[src/rtl/alu_pkg.sv]
// rtl/alu_pkg.sv - shared types and helpers for the ALU issue stage
package alu_pkg;

    localparam int ALU_WIDTH = 4;
    localparam int ALU_N     = 4;
    localparam int ALU_OP_W  = ALU_WIDTH * ALU_N;

    // Selects 3..7 are reserved and travel through the issue stage untouched.
    typedef enum logic [2:0] {
        ADD = 3'd0,
        SUB = 3'd1,
        MUL = 3'd2
    } alu_sel_t;

    typedef enum logic [1:0] {
        ST_IDLE  = 2'd0,
        ST_ISSUE = 2'd1,
        ST_WAIT  = 2'd2,
        ST_HOLD  = 2'd3
    } issue_state_t;

    typedef struct packed {
        logic [ALU_OP_W-1:0] a;
        logic [ALU_OP_W-1:0] b;
        alu_sel_t            sel;
    } alu_req_t;

    function automatic logic flags_err(input logic [2:0] f);
        return !((f == 3'b001) || (f == 3'b010) || (f == 3'b100));
    endfunction

endpackage

[src/rtl/alu_req_fifo.sv]
// rtl/alu_req_fifo.sv - request FIFO with registered occupancy count
module alu_req_fifo #(
    parameter int DW    = 35,
    parameter int DEPTH = 4
) (
    input  logic          clk,
    input  logic          arst,
    input  logic          push,
    input  logic [DW-1:0] push_data,
    input  logic          pop,
    output logic [DW-1:0] pop_data,
    output logic          full,
    output logic          empty
);

    localparam int AW = $clog2(DEPTH);

    logic [DW-1:0] mem_q [DEPTH];
    logic [AW-1:0] wr_ptr_q;
    logic [AW-1:0] rd_ptr_q;
    logic [AW:0]   count_q;
    logic          do_push;
    logic          do_pop;

    assign full     = (count_q == (AW+1)'(DEPTH));
    assign empty    = (count_q == '0);
    assign do_push  = push && !full;
    assign do_pop   = pop && !empty;
    assign pop_data = mem_q[rd_ptr_q];

    always_ff @(posedge clk) begin
        if (do_push) begin
            mem_q[wr_ptr_q] <= push_data;
        end
    end

    always_ff @(posedge clk or negedge arst) begin
        if (!arst) begin
            wr_ptr_q <= '0;
            rd_ptr_q <= '0;
            count_q  <= '0;
        end else begin
            if (do_push) begin
                wr_ptr_q <= wr_ptr_q + 1'b1;
            end
            if (do_pop) begin
                rd_ptr_q <= rd_ptr_q + 1'b1;
            end
            count_q <= count_q + (AW+1)'(do_push) - (AW+1)'(do_pop);
        end
    end

endmodule

[src/rtl/alu_issue_ctrl.sv]
// rtl/alu_issue_ctrl.sv - queues ALU requests, issues one at a time, holds the response
module alu_issue_ctrl
    import alu_pkg::*;
#(
    parameter int WIDTH       = ALU_WIDTH,
    parameter int N_ALU       = ALU_N,
    parameter int FIFO_DEPTH  = 4,
    parameter int ALU_LATENCY = 1
) (
    input  logic                     clk,
    input  logic                     arst,
    input  logic                     req_valid,
    output logic                     req_ready,
    input  logic [WIDTH*N_ALU-1:0]   req_a,
    input  logic [WIDTH*N_ALU-1:0]   req_b,
    input  logic [2:0]               req_sel,
    output logic [WIDTH*N_ALU-1:0]   alu_a,
    output logic [WIDTH*N_ALU-1:0]   alu_b,
    output logic [2:0]               alu_select,
    output logic                     alu_enable,
    input  logic [WIDTH*N_ALU*8-1:0] alu_out,
    input  logic                     alu_carry_out,
    input  logic                     alu_a_greater,
    input  logic                     alu_a_equal,
    input  logic                     alu_a_less,
    output logic                     rsp_valid,
    input  logic                     rsp_ready,
    output logic [WIDTH*N_ALU*8-1:0] rsp_out,
    output logic                     rsp_carry,
    output logic [2:0]               rsp_flags,
    output logic [2:0]               rsp_sel,
    output logic                     rsp_flag_err,
    output logic                     busy
);

    localparam int OPW = WIDTH * N_ALU;
    localparam int RW  = OPW * 8;
    localparam int QW  = 2 * OPW + 3;
    localparam logic [2:0] LAT_M1 = (ALU_LATENCY == 0) ? 3'd0 : 3'(ALU_LATENCY - 1);

    issue_state_t   state_q;
    logic [2:0]     cnt_q;
    logic [OPW-1:0] alu_a_q;
    logic [OPW-1:0] alu_b_q;
    logic [2:0]     alu_sel_q;
    logic           alu_en_q;
    logic           rsp_valid_q;
    logic [RW-1:0]  rsp_out_q;
    logic           rsp_carry_q;
    logic [2:0]     rsp_flags_q;
    logic [2:0]     rsp_sel_q;
    logic           rsp_err_q;

    logic           fifo_full;
    logic           fifo_empty;
    logic [QW-1:0]  fifo_head;
    logic           pop;
    logic           do_capture;
    logic [2:0]     cap_flags;

    // Ready is held low while reset is asserted so nothing is accepted mid-reset.
    assign req_ready = arst && !fifo_full;

    alu_req_fifo #(
        .DW    (QW),
        .DEPTH (FIFO_DEPTH)
    ) u_fifo (
        .clk       (clk),
        .arst      (arst),
        .push      (req_valid && req_ready),
        .push_data ({req_a, req_b, req_sel}),
        .pop       (pop),
        .pop_data  (fifo_head),
        .full      (fifo_full),
        .empty     (fifo_empty)
    );

    assign pop = !fifo_empty &&
                 ((state_q == ST_IDLE) || ((state_q == ST_HOLD) && rsp_ready));

    assign do_capture = ((state_q == ST_ISSUE) && (ALU_LATENCY == 0)) ||
                        ((state_q == ST_WAIT) && (cnt_q == 3'd0));

    assign cap_flags = {alu_a_greater, alu_a_equal, alu_a_less};

    always_ff @(posedge clk or negedge arst) begin
        if (!arst) begin
            state_q     <= ST_IDLE;
            cnt_q       <= '0;
            alu_a_q     <= '0;
            alu_b_q     <= '0;
            alu_sel_q   <= '0;
            alu_en_q    <= 1'b0;
            rsp_valid_q <= 1'b0;
            rsp_out_q   <= '0;
            rsp_carry_q <= 1'b0;
            rsp_flags_q <= '0;
            rsp_sel_q   <= '0;
            rsp_err_q   <= 1'b0;
        end else begin
            alu_en_q <= 1'b0;
            if (do_capture) begin
                rsp_out_q   <= alu_out;
                rsp_carry_q <= alu_carry_out;
                rsp_flags_q <= cap_flags;
                rsp_err_q   <= flags_err(cap_flags);
                rsp_sel_q   <= alu_sel_q;
                rsp_valid_q <= 1'b1;
            end
            if (pop) begin
                {alu_a_q, alu_b_q, alu_sel_q} <= fifo_head;
                alu_en_q <= 1'b1;
            end
            case (state_q)
                ST_IDLE: begin
                    if (pop) begin
                        state_q <= ST_ISSUE;
                    end
                end
                ST_ISSUE: begin
                    if (ALU_LATENCY == 0) begin
                        state_q <= ST_HOLD;
                    end else begin
                        cnt_q   <= LAT_M1;
                        state_q <= ST_WAIT;
                    end
                end
                ST_WAIT: begin
                    if (cnt_q == 3'd0) begin
                        state_q <= ST_HOLD;
                    end else begin
                        cnt_q <= cnt_q - 3'd1;
                    end
                end
                ST_HOLD: begin
                    if (rsp_ready) begin
                        rsp_valid_q <= 1'b0;
                        state_q     <= pop ? ST_ISSUE : ST_IDLE;
                    end
                end
                default: state_q <= ST_IDLE;
            endcase
        end
    end

    assign alu_a        = alu_a_q;
    assign alu_b        = alu_b_q;
    assign alu_select   = alu_sel_q;
    assign alu_enable   = alu_en_q;
    assign rsp_valid    = rsp_valid_q;
    assign rsp_out      = rsp_out_q;
    assign rsp_carry    = rsp_carry_q;
    assign rsp_flags    = rsp_flags_q;
    assign rsp_sel      = rsp_sel_q;
    assign rsp_flag_err = rsp_err_q;
    assign busy         = !fifo_empty || (state_q != ST_IDLE);

endmodule

[config.mk]
export PLATFORM = ihp-sg13g2
export DESIGN_NAME = alu_issue_ctrl
export DESIGN_NICKNAME = d
export VERILOG_FILES = /design/src/rtl/alu_pkg.sv /design/src/rtl/alu_req_fifo.sv /design/src/rtl/alu_issue_ctrl.sv
export SDC_FILE = /design/constraint.sdc
export NUM_CORES = 1
export LEC_CHECK = 0
export BUFFER_PORTS_ARGS = -buffer_cell sg13g2_buf_2
export CORE_UTILIZATION = 35
export DETAILED_ROUTE_END_ITERATION = 8
export MAX_ROUTING_LAYER = Metal4
export SLEW_MARGIN = 10
export SYNTH_ARGS = -nofsm -noshare
export SYNTH_HDL_FRONTEND = slang
export SYNTH_SLANG_ARGS = --single-unit
[constraint.sdc]
create_clock -name clk -period 1.4 [get_ports clk]
set_input_delay 0.28 -clock clk [delete_from_list [all_inputs] [get_ports clk]]
set_output_delay 0.28 -clock clk [all_outputs]
set_load 0.005 [all_outputs]
==> results.txt, run 1 <==
Pwr Density: 1240 nW/um^2
aggregate global routing overflow: 0
clock tree from TritonCTS: done
max-fanout violation count: 0
crit path cell chain: inv_1 -> nor4_2 -> buf_4 -> buf_2 -> buf_4 -> mux2_1
Post-Syn Area: 24300 um^2
first-pass GRT wire length: 71.3 mm
total wirelength of the detailed-routed design: 49.1 mm
crit path max-delay cell type: sg13g2_dfrbpq_1
via-per-instance ratio: 5.70
DRC viols: 0
number of tapcells: 0
unrepaired setup endpoints after global routing: no
number of primary I/O pins: 346
synthesized instance count: 794
worst-skew pair later-pin latency: 340 ps
area share of the leading cell type in the synthesized netlist: 65.5%
Detail Route Metal4 WL: 173 um
die area: 89100 um^2
sequential area share after synthesis: 65.5%
share of the synthesized area in compound gates (AO/OA/AOI/OAI): 0.910%
Longest Clk Path Bufs: 3
detail-routed net length per standard cell: 35.1 um
H-Tree Depth: 3
cell mode on critical path: sg13g2_buf_4
floorplan die height: 299 um
number of detailed-routing iterations run before antenna repair: 4
initial antenna violation count: 0
share of cells above drive strength 1: 33.3%
Final Max Slew Viols: 0
required time of the critical path: 1610 ps
Mapped Avg Cell Area: 30.6 um^2
horizontal die dimension: 299 um
result of the run: finished clean
synth top area cells: sg13g2_dfrbpq_1 (65%), sg13g2_mux2_1 (23%), sg13g2_mux4_1 (5.5%), sg13g2_buf_8 (1.2%), sg13g2_buf_4 (1.1%)
endpoint kind of the worst setup timing path: flip-flop
Sequential Area: 15900 um^2
Reg power frac: 52.7%
CP max FO: 8
Comb pwr share: 26.2%
Metal2 Routed Length: 23.0 mm
number of rows in the core area: 69
initial core utilization: 35.4%
largest family of logic cells by synthesized area: multiplexers
number of antenna-violating nets in the routed design: 0
via count of the routed design: 7969
cell accounting for the most synthesized area: sg13g2_dfrbpq_1
Multi-input gate area: 7610 um^2
number of global-route vias before repair: 9205
Final Net Count: 1563
top cell types by occurrence after synthesis: sg13g2_dfrbpq_1 (325), sg13g2_mux2_1 (312), sg13g2_mux4_1 (35)
switching share of power: 20.6%
share of synthesized cell area in and, or, nand and nor gates: 1.22%
warnings from Yosys: 1
clock buffers created by TritonCTS: 50
Final WS setup: 115 ps
antenna cell count: 0
number of placed instances, taps included: 1339
clock power share: 21.2%
Min Hold Slack: 135 ps
# clock sinks: 325
quantity of hold-fixing buffers added after cts: 0
most frequent cell after synthesis: sg13g2_dfrbpq_1
Routability Congestion: 0.674
Hold Crit Class: in2reg
# setup viols final: 0
Final min period: 1280 ps
xor and xnor area share after synthesis: 0.299%
drt first-iter violations: 285
Max Clock Skew: 10.4 ps
P&R area growth vs syn: 29.1%
Clock Pin Slew Worst Setup and Hold Paths: 30 ps
total core area: 68600 um^2
final std cells w/o fill: 1398
cell internal power dissipation: 31.0 mW
final-report hold violation count: 0
CP arrival: 1500 ps
Top Layer Used: Metal4
CP max stage delay: 250 ps
share of the cycle needed by the critical path after routing: 91.8%
distinct cell type count after synthesis: 29
transition time at the pin with the least slew margin: 299 ps
Fmax achieved: 779 MHz
Pwr Total: 39.0 mW
HPWL Detailed: 38.9 mm
aggregate global-route resource usage: 9.71%
multiplexer area fraction after synthesis: 28.8%
root cell of the clock tree: sg13g2_buf_8
most used flip-flop cell after synthesis: sg13g2_dfrbpq_1
PortBufs: 345
total negative setup slack: 0 ps
total of flip-flops plus latches after synthesis: 325
largest net degree at the start of global routing: 9
worst vdd ir: 11.1 mV
wire length on Metal3: 26.0 mm
element type at the critical path start: flip-flop
worst slack, placed: -52.4 ps
Filler cells: 3790
LEAKAGE: 2590 nW
Max-Slew Margin vs Limit: 88.1%
critical path start-end classification: reg2reg
reported net switching power: 8.02 mW
total of max-cap violations: 0
## what timing repair did
| item | 4_1_cts | 5_1_grt |
|---|---|---|
| pin swaps | 0 | 0 |
| setup buffers | 1 | 0 |
| resized for setup | 0 | 6 |
| hold endpoints to repair | 0 | 0 |
| endpoints found under the setup margin | 1 | 48 |
## per-stage QoR
| step | util, % | cell area (um^2) |
|---|---|---|
| final | 45.7 | 31400 |
| after CTS | 45.7 | 31300 |
| after global placement | 42.2 | 28900 |
| after floorplan | - | 25300 |
| after detailed placement | 42.2 | 28900 |
| after global routing | 45.7 | 31400 |
## flip-flops by register name, summed over array words and instances, names as in the netlist
name / count
u_fifo.count_q: 3
alu_a: 16
u_fifo.wr_ptr_q: 2
rsp_carry: 1
rsp_flag_err: 1
rsp_out: 128
cnt_q: 3
rsp_sel: 3
alu_b: 16
alu_select: 3
u_fifo.mem_q: 140
rsp_valid: 1
rsp_flags: 3
state_q: 2
u_fifo.rd_ptr_q: 2
alu_enable: 1
## path summary, 6_finish.rpt
check / from / to / slack (ps) / cells past startpoint
max: state_q[1]$_DFFE_PN0P_ / rsp_out[27]$_DFFE_PN0P_ / 120 / 6
min: alu_out[101] / rsp_out[101]$_DFFE_PN0P_ / 130 / 2
max in group asynchronous: arst / rsp_flag_err$_DFFE_PN0P_ / 350 / 5
min in group asynchronous: arst / u_fifo.count_q[0]$_DFF_PN0_ / 270 / 2
max reg2reg: state_q[1]$_DFFE_PN0P_ / rsp_out[27]$_DFFE_PN0P_ / 120 / 6
min reg2reg: cnt_q[2]$_DFFE_PN0P_ / cnt_q[2]$_DFFE_PN0P_ / 310 / 2
## logic make-up (layout without fill, tap and decap cells)
group / count (synthesis) / after routing
simple gates: 32 / 32
xor+xnor: 5 / 5
flops: 325 / 325
compound gates: 22 / 22
other cells: 1 / 140
mux: 347 / 347
buf+inv: 62 / 527
## power by group through the flow
stage          logic [mW]  clock network (mW)  registers (mW)
6_report             10.2                8.25            20.5
5_1_grt              11.0                8.71            20.9
4_1_cts              10.3                8.37            20.6
3_5_place_dp         10.2                   0            20.7
3_3_place_gp         10.2                   0            20.6
2_1_floorplan        6.68                   0            20.2
## cell type report
type                       count  share of cell area, %
sequential                   325                   50.7
multi-input combinational    406                   24.2
timing repair buffer         461                   13.9
clock buffer                  58                   7.69
tie                          140                   3.24
inverter                       8                  0.139
## routing by layer
| metal | GRT usage [%] | vias up |
|---|---|---|
| Metal2 | 14.8 | 3700 |
| Metal1 | - | 4242 |
| Metal3 | 13.4 | 27 |
| Metal4 | 0 | 0 |
| Metal5 | - | - |
## worst max-delay path, delay by kind of cell (launching register included)
kind / cells / cell delay (ps)
buffers and inverters: 4 / 550
flip-flops: 1 / 250
multiplexers: 1 / 180
AND/OR/NAND/NOR: 1 / 180
## cell usage in the layout, fill, tap and decap left out, types with 7 or more instances in the layout
| cell type | count |
|---|---|
| sg13g2_o21ai_1 | 10 |
| sg13g2_mux2_1 | 312 |
| sg13g2_buf_8 | 25 |
| sg13g2_inv_1 | 8 |
| sg13g2_mux4_1 | 35 |
| sg13g2_buf_2 | 373 |
| sg13g2_tiehi | 140 |
| sg13g2_buf_4 | 15 |
| sg13g2_a21oi_1 | 7 |
| sg13g2_dfrbpq_1 | 324 |
| sg13g2_buf_1 | 58 |
| sg13g2_buf_16 | 48 |
No activity file was read; power rests on OpenSTA's default activity.
==> inputs of run 2 (changes only) <==
--- a/config.mk
+++ b/config.mk
@@ -5,6 +5,7 @@
 export SDC_FILE = /design/constraint.sdc
 export NUM_CORES = 1
 export LEC_CHECK = 0
+export ABC_AREA = 1
 export BUFFER_PORTS_ARGS = -buffer_cell sg13g2_buf_2
 export CORE_UTILIZATION = 35
 export DETAILED_ROUTE_END_ITERATION = 8
==> run 2 against run 1 <==
Cell count grew 30%. Sequential power is essentially flat. Critical path type is now reg2out. Sequential share of layout area shrank 1.1 points. Clock power is essentially flat. Non-clock buffer count grew 54.
==> results.txt, run 2 <==
result of the run: finished clean
number of rows in the core area: 70 (+1.4%)
clock tree from TritonCTS: done
CP top delay family: simple AND/OR/NAND/NOR gates
number of global-route vias before repair: 10878 (+18%)
# setup viols final: 0 (unchanged)
clock buffers created by TritonCTS: 50 (unchanged)
area share of the leading cell type in the synthesized netlist: 63.4% (-2.1 points)
max-fanout violation count: 0 (unchanged)
CP arrival: 990 ps (-510 ps)
post-layout instance area: 32000 um^2 (+2.1%)
Max-Slew Margin vs Limit: 90.3% (+2.2 points)
worst-skew pair later-pin latency: 330 ps (about the same)
horizontal die dimension: 303 um (+1.5%)
Final min period: 1270 ps (-12.1 ps)
distinct cell type count after synthesis: 25 (-14%)
total wirelength of the detailed-routed design: 53.9 mm (+9.8%)
Final Max Slew Viols: 0 (unchanged)
required time of the critical path: 1120 ps (-490 ps)
HPWL Detailed: 42.9 mm (+10%)
most frequent cell after synthesis: sg13g2_dfrbpq_1
synth top area cells: sg13g2_dfrbpq_1 (63%), sg13g2_mux2_1 (12%), sg13g2_o21ai_1 (9.4%), sg13g2_nand2_1 (4.5%), sg13g2_buf_8 (3.3%)
sequential area share after synthesis: 63.4% (-2.1 points)
Hold Crit Class: in2reg
Longest Clk Path Bufs: 3 (unchanged)
Filler cells: 4076 (+7.5%)
Bufs and invs on worst path: 2 (-2)
PortBufs: 345 (unchanged)
area post-placement: 29600 um^2 (+2.3%)
number of tapcells: 0 (unchanged)
largest reg by FF count: u_fifo.mem_q
share of the cycle needed by the critical path after routing: 90.9% (-0.87 points)
worst vdd ir: 14.0 mV (+26%)
share of cells above drive strength 1: 25.5% (-7.8 points)
cell accounting for the most synthesized area: sg13g2_dfrbpq_1
largest net degree at the start of global routing: 9 (unchanged)
endpoint kind of the worst setup timing path: output pin
Pwr Total: 38.9 mW (-0.25%)
number of detailed-routing iterations run before antenna repair: 4 (unchanged)
quantity of hold-fixing buffers added after cts: 0 (unchanged)
warnings from Yosys: 1 (unchanged)
transition time at the pin with the least slew margin: 243 ps (-55.7 ps)
Max Clock Skew: 11.3 ps (+0.942 ps)
total of flip-flops plus latches after synthesis: 325 (unchanged)
crit path cell chain: inv_2 -> nand3b_1 -> or2_2 -> buf_2
initial core utilization: 35.5% (+0.091 points)
critical path start-end classification: reg2out
antenna cell count: 0 (unchanged)
synthesized instance count: 1183 (+49%)
Post-Syn Area: 25100 um^2 (+3.4%)
drt first-iter violations: 410 (+44%)
P&R area growth vs syn: 27.5%
Pwr Density: 1210 nW/um^2 (-2.3%)
H-Tree Depth: 3 (unchanged)
Routability Congestion: 0.824 (+22%)
leading cell types in the layout, fill and taps excluded: sg13g2_buf_2 (371), sg13g2_dfrbpq_1 (325), sg13g2_o21ai_1 (259)
Mapped Avg Cell Area: 21.2 um^2 (-31%)
aggregate global-route resource usage: 10.4% (+0.68 points)
LEAKAGE: 2660 nW (+2.7%)
detail-routed net length per standard cell: 29.6 um (-16%)
total of max-cap violations: 0 (unchanged)
floorplan die height: 303 um (+1.5%)
via-per-instance ratio: 5.48 (-3.9%)
commonest non-fill, non-tap cell in the layout: sg13g2_buf_2
DRC viols: 0 (unchanged)
Fmax achieved: 786 MHz (+0.95%)
crit path max-delay cell type: sg13g2_dfrbpq_1
Largest register FFs: 140 (unchanged)
Final Net Count: 1985 (+27%)
final-report hold violation count: 0 (unchanged)
element type at the critical path start: flip-flop
Clock Pin Slew Worst Setup and Hold Paths: 30 ps (about the same)
Min Hold Slack: 142 ps (+6.91 ps)
root cell of the clock tree: sg13g2_buf_8
CP max FO: 4 (-4)
total core area: 70700 um^2 (+3.1%)
CP max stage delay: 210 ps (-40 ps)
initial antenna violation count: 0 (unchanged)
aggregate global routing overflow: 0 (unchanged)
via count of the routed design: 9975 (+25%)
die area: 91800 um^2 (+3.0%)
first-pass GRT wire length: 80.2 mm (+13%)
number of primary I/O pins: 346 (unchanged)
most used flip-flop cell after synthesis: sg13g2_dfrbpq_1
unrepaired setup endpoints after global routing: no
top cell types by occurrence after synthesis: sg13g2_dfrbpq_1 (325), sg13g2_o21ai_1 (259), sg13g2_mux2_1 (161)
# clock sinks: 325 (unchanged)
number of antenna-violating nets in the routed design: 0 (unchanged)
## run 2: changes by cell type after synthesis, sizes merged, moves of 35 or more
cell | before | now
mux2 | 312 | 161
nand2 | 5 | 161
nor2 | 5 | 40
o21ai | 10 | 259
mux4 | 35 | 0
inv | 8 | 93
## run 2: cells by family (layout without fill, tap and decap cells)
family	count (synthesis)	after routing	synth area share, %
flops	325	325	63.4
compound gates	300	300	10.9
simple gates	222	222	6.68
buf+inv	168	666	7.10
mux	161	161	11.6
xor+xnor	6	6	0.347
other cells	1	140	0.0289
## run 2: repair_timing
action                     CTS  global route
setup buffers                0             4
setup endpoints to repair    0             6
resized for setup            0             3
## run 2: cell type report
| class | count | area (um^2) | share of cell area, % |
|---|---|---|---|
| Clock buffer | 58 | 2410 | 7.53 |
| Inverter | 93 | 521 | 1.63 |
| Multi-Input combinational cell | 689 | 7420 | 23.1 |
| Sequential cell | 325 | 15900 | 49.7 |
| Tie cell | 140 | 1020 | 3.17 |
| Timing Repair Buffer | 515 | 4750 | 14.8 |
## run 2: path summary, 6_finish.rpt
path	startpoint	to	slack (ps)	cells after the start
max	u_fifo.count_q[1]$_DFF_PN0_	busy	130	4
min	alu_out[48]	rsp_out[48]$_DFFE_PN0P_	140	2
max reg2reg	u_fifo.count_q[1]$_DFF_PN0_	u_fifo.mem_q[0][2]$_DFFE_PP_	140	10
min reg2reg	cnt_q[2]$_DFFE_PN0P_	cnt_q[2]$_DFFE_PN0P_	280	2
max in group asynchronous	arst	rsp_out[57]$_DFFE_PN0P_	430	5
min in group asynchronous	arst	rsp_out[6]$_DFFE_PN0P_	300	2
## run 2: per-layer routing
metal   wire (um)  part of all wire, %  GRT usage, %
Metal2      25700                   48          16.3
Metal4        405                 0.75             0
Metal5          0                    0             -
Metal3      27800                   52          13.9
## run 2: per-stage QoR
stage	setup slack [ps]	cells	util [%]	TNS (ps)
after floorplan	369	1322	-	0
after global placement	61.9	1757	41.8	0
after detailed placement	-23.5	1758	41.8	-75.1
after CTS	30.6	1816	45.2	0
after global routing	9.41	1820	45.3	0
final	128	1820	45.3	0
## run 2: power breakdown
group	total (mW)	switching (mW)	internal [mW]
logic	10.4	4.96	5.40
registers	20.3	1.45	18.8
clock network	8.25	2.78	5.47
total	38.9	9.19	29.7
